--- config.mk ---
export PLATFORM = asap7
export DESIGN_NAME = mem_access_stage
export DESIGN_NICKNAME = d
export VERILOG_FILES = /design/src/rtl/mem_pkg.sv /design/src/rtl/stack_pointer.sv /design/src/rtl/mem_access_stage.sv
export SDC_FILE = /design/constraint.sdc
export NUM_CORES = 1
export LEC_CHECK = 0
export ABC_AREA = 1
export BUFFER_PORTS_ARGS = -buffer_cell BUFx2_ASAP7_75t_R
export CAP_MARGIN = 20
export CORE_ASPECT_RATIO = 0.9
export CORE_MARGIN = 1
export CORE_UTILIZATION = 40
export CORNER = TC
export DETAILED_ROUTE_END_ITERATION = 12
export PLACE_DENSITY = 0.69
export SLEW_MARGIN = 10
export SYNTH_ARGS = -nofsm -noshare
export SYNTH_HDL_FRONTEND = slang
export SYNTH_SLANG_ARGS = --single-unit
--- constraint.sdc ---
# times in ps, capacitances in fF
create_clock -name clk -period 610 [get_ports clk]
set_clock_uncertainty 5 [all_clocks]
set_input_delay 152.5 -clock clk [delete_from_list [all_inputs] [get_ports clk]]
set_output_delay 152.5 -clock clk [all_outputs]
set_load 5 [all_outputs]
--- src/rtl/mem_pkg.sv ---
// Shared encodings for the memory-access stage: SP_src codes, FSM states, access widths.
// Pure declarations, no logic and no latency.
// No flow control of its own; consumers sequence against these codes.
package mem_pkg;

    // SP_src_in encodings; code 3 is deliberately unnamed and behaves like SP_NONE.
    typedef enum logic [1:0] {
        SP_NONE = 2'd0,
        SP_PUSH = 2'd1,
        SP_POP  = 2'd2
    } sp_src_t;

    typedef enum logic {
        IDLE  = 1'b0,
        BEAT2 = 1'b1
    } fsm_state_t;

    // mem_type_in encodings.
    typedef enum logic {
        MEM_T16 = 1'b0,
        MEM_T32 = 1'b1
    } mem_type_t;

endpackage

--- src/rtl/stack_pointer.sv ---
// Stack-pointer register for the memory stage, stepping by one or two words per access.
// SP updates on the clock edge that closes the access; guard compare is combinational.
// No flow control: the owner asserts at most one step control per cycle.
// Optional feature macro: STACK_GUARD_EN (adds guard_hit and sticky stack_exc).
// Ports: clk, reset (async, active-high), inc1/inc2/dec1/dec2 step controls, sp value;
//        with the guard: chk_push/chk_pop/chk_two request, guard_hit, stack_exc.
module stack_pointer #(
    parameter int                ADDR_W   = 12,
    parameter logic [ADDR_W-1:0] SP_RESET = 12'hFFF
) (
    input  logic              clk,
    input  logic              reset,
    input  logic              inc1,
    input  logic              inc2,
    input  logic              dec1,
    input  logic              dec2,
    output logic [ADDR_W-1:0] sp
`ifdef STACK_GUARD_EN
    ,
    input  logic              chk_push,
    input  logic              chk_pop,
    input  logic              chk_two,
    output logic              guard_hit,
    output logic              stack_exc
`endif
);

    logic [ADDR_W-1:0] sp_nxt;

    always_comb begin
        sp_nxt = sp;
        if (dec1)      sp_nxt = sp - ADDR_W'(1);
        else if (dec2) sp_nxt = sp - ADDR_W'(2);
        else if (inc1) sp_nxt = sp + ADDR_W'(1);
        else if (inc2) sp_nxt = sp + ADDR_W'(2);
    end

    always_ff @(posedge clk or posedge reset) begin
        if (reset) sp <= SP_RESET;
        else       sp <= sp_nxt;
    end

`ifdef STACK_GUARD_EN
    // One extra bit so neither direction can wrap inside the compare.
    logic [ADDR_W:0] step_w;
    logic [ADDR_W:0] sp_w;

    assign step_w = chk_two ? (ADDR_W+1)'(2) : (ADDR_W+1)'(1);
    assign sp_w   = {1'b0, sp};

    always_comb begin
        guard_hit = 1'b0;
        if (chk_push && (sp_w < step_w))                      guard_hit = 1'b1;
        if (chk_pop && ((sp_w + step_w) > {1'b0, SP_RESET}))  guard_hit = 1'b1;
    end

    always_ff @(posedge clk or posedge reset) begin
        if (reset)          stack_exc <= 1'b0;
        else if (guard_hit) stack_exc <= 1'b1;
    end
`endif

endmodule

--- src/rtl/mem_access_stage.sv ---
// Memory stage: owns SP and sequences 16-bit data-memory beats (32-bit accesses take two).
// 16-bit access completes in one cycle; 32-bit access takes two (IDLE, BEAT2).
// Backpressure: stall_out is high in the first beat of a 32-bit access to freeze upstream.
// Optional feature macro: STACK_GUARD_EN (adds stack_exc_out, suppresses over/underflow).
// Ports: EX/MEM controls and data in; dmem_* async-read memory interface; mem_data_out,
//        Rdst2_val_out to MEM/WB; popped flags/PC back to execute/fetch; stall_out; SP_out.
module mem_access_stage
    import mem_pkg::*;
#(
    parameter int                ADDR_W   = 12,
    parameter logic [ADDR_W-1:0] SP_RESET = 12'hFFF
) (
    input  logic              clk,
    input  logic              reset,
    input  logic              mem_read_in,
    input  logic              mem_write_in,
    input  logic              mem_type_in,
    input  logic [1:0]        SP_src_in,
    input  logic              mem_addr_src_in,
    input  logic              mem_data_src_in,
    input  logic              PC_push_pop_in,
    input  logic              flags_push_pop_in,
    input  logic              INT_in,
    input  logic [31:0]       PC_in,
    input  logic [15:0]       Rdst1_val_in,
    input  logic [15:0]       Rdst2_val_in,
    input  logic [15:0]       Rdst_val_in,
    input  logic [15:0]       dmem_rdata,
    output logic [ADDR_W-1:0] dmem_addr,
    output logic [15:0]       dmem_wdata,
    output logic              dmem_we,
    output logic              dmem_re,
    output logic [15:0]       mem_data_out,
    output logic [15:0]       Rdst2_val_out,
    output logic [3:0]        POP_flags_val_out,
    output logic              is_POP_flags_out,
    output logic [31:0]       pop_pc_out,
    output logic              do_pop_pc_out,
    output logic              stall_out,
    output logic [ADDR_W-1:0] SP_out
`ifdef STACK_GUARD_EN
    ,
    output logic              stack_exc_out
`endif
);

    fsm_state_t        state, state_nxt;
    logic [ADDR_W-1:0] sp;
    logic [15:0]       lo_q;

    logic              wr, rd, active, is32, is_push, is_pop, go, guard_hit;
    logic [1:0]        sp_op;
    logic [31:0]       data32;
    logic [15:0]       data16;
    logic [ADDR_W-1:0] base;
    logic              sp_inc1, sp_inc2, sp_dec1, sp_dec2;

    // Address bits above ADDR_W are not part of the data-memory space.
    logic              unused_addr_hi;
    assign unused_addr_hi = ^Rdst1_val_in[15:ADDR_W];

    // Decode. An interrupt is a write, a push and 32 bits wide regardless of the other
    // controls; a write with a simultaneous read drops the read.
    assign wr      = mem_write_in | INT_in;
    assign rd      = mem_read_in & ~wr;
    assign active  = wr | rd;
    assign is32    = (mem_type_in == MEM_T32) | PC_push_pop_in | INT_in;
    assign sp_op   = INT_in ? SP_PUSH : SP_src_in;
    assign is_push = wr & (sp_op == SP_PUSH);
    assign is_pop  = rd & (sp_op == SP_POP);

    // 32-bit data from Rdst carries the ALU high word in Rdst2.
    assign data32  = (INT_in | mem_data_src_in) ? PC_in : {Rdst2_val_in, Rdst_val_in};
    assign data16  = mem_data_src_in ? PC_in[15:0] : Rdst_val_in;

    // First-beat address. Pops pre-increment because SP points at the next free slot.
    always_comb begin
        base = Rdst1_val_in[ADDR_W-1:0];
        if (is_pop)                          base = sp + ADDR_W'(1);
        else if (is_push || mem_addr_src_in) base = sp;
    end

    assign Rdst2_val_out = Rdst2_val_in;
    assign SP_out        = sp;

    stack_pointer #(
        .ADDR_W   (ADDR_W),
        .SP_RESET (SP_RESET)
    ) u_sp (
        .clk       (clk),
        .reset     (reset),
        .inc1      (sp_inc1),
        .inc2      (sp_inc2),
        .dec1      (sp_dec1),
        .dec2      (sp_dec2),
        .sp        (sp)
`ifdef STACK_GUARD_EN
        ,
        .chk_push  ((state == IDLE) & is_push),
        .chk_pop   ((state == IDLE) & is_pop),
        .chk_two   (is32),
        .guard_hit (guard_hit),
        .stack_exc (stack_exc_out)
`endif
    );

`ifndef STACK_GUARD_EN
    assign guard_hit = 1'b0;
`endif

    // A guarded access is dropped outright: no beat, no stall, no SP step.
    assign go = active & ~guard_hit;

    always_ff @(posedge clk or posedge reset) begin
        if (reset) begin
            state <= IDLE;
            lo_q  <= '0;
        end else begin
            state <= state_nxt;
            // Low half of a 32-bit read is held until the high half arrives.
            if (state == IDLE && go && is32 && rd) lo_q <= dmem_rdata;
        end
    end

    always_comb begin
        state_nxt         = state;
        stall_out         = 1'b0;
        dmem_addr         = '0;
        dmem_wdata        = '0;
        dmem_we           = 1'b0;
        dmem_re           = 1'b0;
        mem_data_out      = '0;
        is_POP_flags_out  = 1'b0;
        POP_flags_val_out = '0;
        pop_pc_out        = '0;
        do_pop_pc_out     = 1'b0;
        sp_inc1           = 1'b0;
        sp_inc2           = 1'b0;
        sp_dec1           = 1'b0;
        sp_dec2           = 1'b0;
        case (state)
            IDLE: begin
                if (go) begin
                    dmem_addr = base;
                    dmem_we   = wr;
                    dmem_re   = rd;
                    if (rd) mem_data_out = dmem_rdata;
                    if (is32) begin
                        stall_out = 1'b1;
                        state_nxt = BEAT2;
                        // Pushes store high half first so a pop sees low half first.
                        if (wr) dmem_wdata = is_push ? data32[31:16] : data32[15:0];
                    end else begin
                        if (wr) dmem_wdata = data16;
                        sp_dec1 = is_push;
                        sp_inc1 = is_pop;
                        if (is_pop && flags_push_pop_in) begin
                            is_POP_flags_out  = 1'b1;
                            POP_flags_val_out = dmem_rdata[3:0];
                        end
                    end
                end
            end
            BEAT2: begin
                // Inputs are frozen by the stall, so the decode is still valid here.
                state_nxt = IDLE;
                dmem_addr = is_push ? (base - ADDR_W'(1)) : (base + ADDR_W'(1));
                dmem_we   = wr;
                dmem_re   = rd;
                if (wr) dmem_wdata = is_push ? data32[15:0] : data32[31:16];
                if (rd) mem_data_out = dmem_rdata;
                sp_dec2 = is_push;
                sp_inc2 = is_pop;
                if (is_pop) begin
                    do_pop_pc_out = 1'b1;
                    pop_pc_out    = {dmem_rdata, lo_q};
                end
            end
            default: state_nxt = IDLE;
        endcase
    end

endmodule

==> run_results.csv, run 1 <==
group,metric,value,unit
outcome,status,"finished, violations left",
outcome,failed_checks,"negative setup slack",
cells_and_area,layout-drive-gt1-share,45.6,%
route,vias_per_cell,6.91,
cts,insertion_delay,54,ps
cts,hold_buffers,0,
critical_path,crit_fanout,4,
route,wl_per_cell,1.98,um
critical_path,crit_family,"buffers and inverters",
power,vdd_ir_drop_max,2.01,mV
floorplanning,die-area,269,um2
cts,h-tree-depth,2,
critical_path,crit_required,453,ps
grt,grt_overflow,0,
critical_path,cp.arrival,469,ps
synth,yosys-top-cells-area,"DFFASRHQNx1 (13%), AO21x1 (11%), OAI21x1 (11%)",
critical_path,regToRegSetupSlack,199,ps
critical_path,path_class,"in2out",
synth,ys_types,36,
floorplanning,fp.dieH,15.7,um
place,gp_congestion,0.563,
place,place_ws,-45.7,ps
synth,synth_common_cells,"AO21x1 (109), NOR2x1 (79), OAI21x1 (78), INVx1 (76), NAND2x1 (70)",
synth,yosysWarnings,1,
critical_path,slowest_delay,31,ps
cells_and_area,seq_area,11.0,um2
cells_and_area,n_antenna_cell,0,
sta,slew_viol_final,0,
route,dr_total_vias,8164,
floorplanning,io_pins,221,
power,p_per_area,6370,mW/mm2
cells_and_area,fillerInstances,1163,
synth,seq_area_frac_synth,13.2,%
synth,synth.most_common_cell,"AO21x1",
cells_and_area,nets,1190,
critical_path,crit_path_end_kind,"output pin",
sta,fin_crit,626,ps
hold_path,min_path_type,"reg2reg",
cells_and_area,areaGrowthSynthToFinish,33.4,%
critical_path,crit_slowest_cell,"BUFx3",
cts,path_clk_slew,20,ps
synth,synth_top_area_share,13.2,%
synth,synthFlopType,"DFFASRHQNx1",
power,leakage,97.0,nW
synth,synth_seq_cells,29,
route,wl_m2,925,um
grt,grt_pass1_vias,7493,
sta,period_share,103,%
grt,grt_max_degree,32,
route,first_iter_violations,141,
sta,maxSlewHeadroom,63.8,%
critical_path,path_buf_inv,5,
route,ant_nets,0,
route,route.m4.wl,241,um
floorplanning,die_w,17.2,um
cts,cts_tree,"done",
synth,yosys.area.top_type,"DFFASRHQNx1",
synth,async_reset_ff_share,100,%
critical_path,cp-start-kind,"primary input",
sta,hold_slack,65.7,ps
sta,fmax,1600,MHz
cts,numCtsBuffers,5,
synth,avgSynthCellArea,0.105,um2
sta,setup-violations-final,8,
synth,synthCells,795,
critical_path,path_cells,"BUFx12f, BUFx6f, AOI21x1, OAI21x1, BUFx3, NAND2x2, OAI21x1, AOI21x1, FAx1, INVx1, NAND3x1, AOI21x1, NAND2x1, NAND2x1, AND2x2, OAI21x1, BUFx3",
route,drc,0,
cts,cts.sinks,29,
sta,post-route-worst-setup-slack,-16.0,ps
run,cap_violations,0,
route,wl,2.34,mm
cts,root_buffer,"BUFx4",
floorplanning,num_rows,50,
sta,worstMarginPinSlew,116,ps
cells_and_area,multi_input_area,63.9,um2
synth,syn-cell-area,83.1,um2
floorplanning,coreArea,204,um2
sta,hold_violations,0,
place,dpl.hpwl,1.89,mm
floorplanning,initial_core_util,40.7,%
route,dr.pass1.iters,4,
route,route.m3.wl,1.04,mm
cts,cts_buffer_depth,2,
grt,grt_pass1_wl,3.69,mm
grt,globalRouteTotalUtil,10.4,%
cells_and_area,utilization,54.3,%
place,io_buffers,216,
sta,rsz0062_at_grt,"true",
[per-layer routing]
layer | global-route usage (%) | share of wire (%)
M2 | 25.2 | 40
M3 | 19.5 | 45
M4 | 2.78 | 10
M5 | 3.02 | 5.6
M6 | 0 | 0
M7 | 0 | 0
[flip-flops by register name (all words and copies together) (netlist names)]
| register | cells |
|---|---|
| u_sp.sp | 12 |
| lo_q | 16 |
| state | 1 |
[worst paths after layout]
kind,startpoint,end,depth (start not counted)
min reg2reg,lo_q[2],lo_q[2],2
min in group asynchronous,reset,lo_q[10],3
max reg2reg,u_sp.sp[2],u_sp.sp[11],12
max in group asynchronous,reset,u_sp.sp[0],3
max,mem_write_in,dmem_addr[10],17
min,lo_q[2],lo_q[2],2
[cell usage in the layout (no fill, tap or decap), types with 15 or more instances in the layout]
cell type	count
INVx1	70
TIEHIx1	29
AO21x1	109
BUFx3	95
NOR2x1	77
BUFx6f	18
AOI21x1	47
AND3x1	38
DFFASRHQNx1	29
BUFx2	203
OA21x2	43
XOR2x2	15
OAI21x1	78
NAND2x1	66
AND2x2	60
[where the power goes]
group	switching (W)	leakage, nW	total (W)	internal (W)
clock network	0.0000205	0.981	0.0000429	0.0000225
logic	0.000313	90.9	0.000560	0.000247
registers	0.0000212	5.15	0.000103	0.0000819
total	0.000355	97.0	0.000706	0.000351
[per-stage QoR]
stage | TNS (ps) | area [um2] | total power [W] | instances
6_report | -96.1 | 111 | 0.000706 | 1182
5_1_grt | -206 | 111 | 0.000735 | 1182
4_1_cts | -109 | 111 | 0.000707 | 1180
3_5_place_dp | -356 | 105 | 0.000645 | 1151
3_3_place_gp | -338 | 105 | 0.000643 | 1151
2_1_floorplan | -34.4 | 84.9 | 0.000529 | 823
[final cells by class]
cell class	instances	share of cell area, %
tap	100	2.63
inverter	81	3.38
sequential	29	9.92
clock buffer	7	0.684
timing repair buffer	321	24.6
multi-input combinational	614	57.6
tie	29	1.14
clock inverter	1	0.0658
[timing repair]
action | 4_1_cts | 5_1_grt
endpoints found under the setup margin | 18 | 14
gates resized for setup | 53 | 3
cloned | 2 | 0
pin swaps | 47 | 22
setup buffers | 19 | 5
[worst min-delay path, delay by kind of cell (launching register included)]
kind            cells  cell delay [ps]
flops               1               59
compound gates      2               27
[logic make-up (layout without fill, tap and decap cells)]
kind of cell,after synthesis,count (layout),synth area share (%)
adders and majority gates,1,1,0.246
other,1,29,0.0526
AOI/OAI and AO/OA,315,315,40.4
and+or+nand+nor,277,278,31.0
DFF,29,29,13.2
xor gates and xnor gates,20,20,3.89
buffers and inverters,152,410,11.1
No activity file was read; power rests on OpenSTA's default activity.
==> inputs of run 2 (changes only) <==
Settings changed: CORE_UTILIZATION 40 to 48, PLACE_DENSITY 0.69 to 0.81.
==> run_results.csv, run 2 (same netlist as run 1, synthesis figures left out) <==
group,metric,value,unit
place,dpl.hpwl,1.87,mm
route,top_layer,"M5",
critical_path,crit_fanout,6,
place,io_buffers,216,
cts,h-tree-depth,2,
outcome,status,"finished, violations left",
place,placed_area,105,um2
route,wl,2.30,mm
power,p_int,0.000358,W
floorplanning,num_rows,45,
floorplanning,initial_core_util,49.5,%
floorplanning,fp.dieH,14.5,um
power,pwr-share-seq,14.8,%
route,dr.pass1.iters,3,
critical_path,r2r_start,"state",
cts,path_clk_slew,19,ps
floorplanning,die-area,230,um2
sta,rsz0062_at_grt,"true",
cells_and_area,fin_area,110,um2
power,leakage,95.6,nW
power,vdd_ir_drop_max,1.82,mV
route,wl_per_cell,1.96,um
cts,insertion_delay,54,ps
grt,grt_overflow,0,
route,first_iter_violations,153,
route,route.m3.wl,1.08,mm
route,drc,0,
cells_and_area,multi_input_area,63.2,um2
critical_path,regToRegSetupSlack,175,ps
route,vias_per_cell,6.98,
sta,hold_violations,0,
sta,fmax,1570,MHz
cts,cts_buffer_depth,2,
cts,root_buffer,"BUFx4",
grt,grt_max_degree,49,
hold_path,worstHoldPathCells,2,
critical_path,cp-start-kind,"primary input",
critical_path,reg2reg_to,"u_sp.sp[11]",
critical_path,path_class,"in2out",
power,p_switching,0.000353,W
floorplanning,coreArea,168,um2
grt,globalRouteTotalUtil,11.8,%
power,sw_frac_of_total,49.6,%
cells_and_area,areaGrowthSynthToFinish,32.0,%
sta,post-route-worst-setup-slack,-26.7,ps
power,p_comb_share,78.1,%
cells_and_area,largest_register_ffs,16,
sta,setup-violations-final,8,
sta,slew_viol_final,0,
critical_path,critPathCapture,"dmem_addr[4]",
floorplanning,die_w,15.9,um
cells_and_area,nets,1187,
cts,numCtsBuffers,5,
cts,cts_tree,"done",
cells_and_area,largest-register,"lo_q",
critical_path,rr_worst_depth,9,
critical_path,crit_required,453,ps
cells_and_area,final_cell_mix,"BUFx2 (203), AO21x1 (109), BUFx3 (98)",
critical_path,crit_path_end_kind,"output pin",
sta,period_share,104,%
power,p_per_area,6480,mW/mm2
power,clkPwrFrac,7.1,%
cells_and_area,layout-drive-gt1-share,45.2,%
route,ant_nets,0,
critical_path,cp-startpoint,"SP_src_in[1]",
floorplanning,io_pins,221,
cts,cts.sinks,29,
hold_path,min_path_type,"reg2reg",
cells_and_area,fillerInstances,999,
route,wl_m2,804,um
sta,maxSlewHeadroom,63.3,%
sta,fin_crit,637,ps
cells_and_area,seq_area,11.0,um2
sta,worstMarginPinSlew,117,ps
cells_and_area,n_antenna_cell,0,
run,cap_violations,0,
cells_and_area,final_common_cell,"BUFx2",
sta,setup_tns,-188,ps
critical_path,cp.arrival,479,ps
cells_and_area,reg.largest.list,"lo_q: 16 flops, u_sp.sp: 12 flops, state: 1 flops",
grt,grt_pass1_vias,7407,
route,dr_total_vias,8156,
place,gp_congestion,0.560,
route,route.m4.wl,301,um
grt,grt_pass1_wl,3.58,mm
outcome,failed_checks,"negative setup slack",
## run 2: worst min-delay path by stage
| stage | start | slack [ps] | end |
|---|---|---|---|
| 6_report | lo_q[3] | 65 | lo_q[3] |
| 2_1_floorplan | lo_q[0] | 64 | lo_q[0] |
| 5_1_grt | lo_q[3] | 67 | lo_q[3] |
| 3_3_place_gp | lo_q[2] | 65 | lo_q[2] |
| 3_5_place_dp | lo_q[3] | 66 | lo_q[3] |
| 4_1_cts | lo_q[3] | 66 | lo_q[3] |
## run 2: per-layer routing
metal	vias to the layer above	global-route usage, %
M3	585	23.4
M4	123	3.16
M1	3180	-
M7	-	0
M5	0	3.08
M2	4268	27.9
M6	0	0
## run 2: critical path: stages
cell	delay, ps
BUFx12f	14
INVx5	7
BUFx6f	14
AOI21x1	10
OAI21x1	29
BUFx6f	29
OAI21x1	12
AOI21x1	18
INVx2	13
FAx1	22
INVx1	20
NAND3x1	22
INVx1	15
NOR2x1	14
XNOR2x2	36
AO22x2	27
BUFx6f	20
## run 2: timing repair
action | 4_1_cts | 5_1_grt
pin swaps | 37 | 34
gates cloned | 1 | 0
gates resized for setup | 49 | 7
hold buffers | 0 | 0
setup buffers | 12 | 5
setup endpoints to repair | 23 | 21
## run 2: power by group through the flow
stage | combinational [W] | sequential (W) | clock, W
6_report | 0.000555 | 0.000106 | 0.0000504
4_1_cts | 0.000553 | 0.000105 | 0.0000510
3_5_place_dp | 0.000535 | 0.000107 | 0
3_3_place_gp | 0.000530 | 0.000106 | 0
2_1_floorplan | 0.000435 | 0.0000945 | 0
5_1_grt | 0.000578 | 0.000107 | 0.0000529
## run 2: final cells by class
class	instances	area share [%]
clock buffers	8	0.904
flip-flops and latches	29	10.0
multi-input cells	613	57.7
well taps	90	2.39
repair buffers	319	24.4
tie cells	29	1.16
inverters	81	3.47
## run 2: per-stage QoR
step	hold WS [ps]	setup WS, ps	total power, W	std cells	util [%]
final	65.5	-26.7	0.000711	1169	65.3
after global routing	66.7	-40.0	0.000737	1169	65.3
after CTS	65.8	-32.2	0.000709	1164	64.9
after detailed placement	66.2	-53.0	0.000642	1143	62.6
after global placement	65.0	-48.2	0.000637	1143	62.6
after floorplan	64.0	-13.5	0.000529	823	-
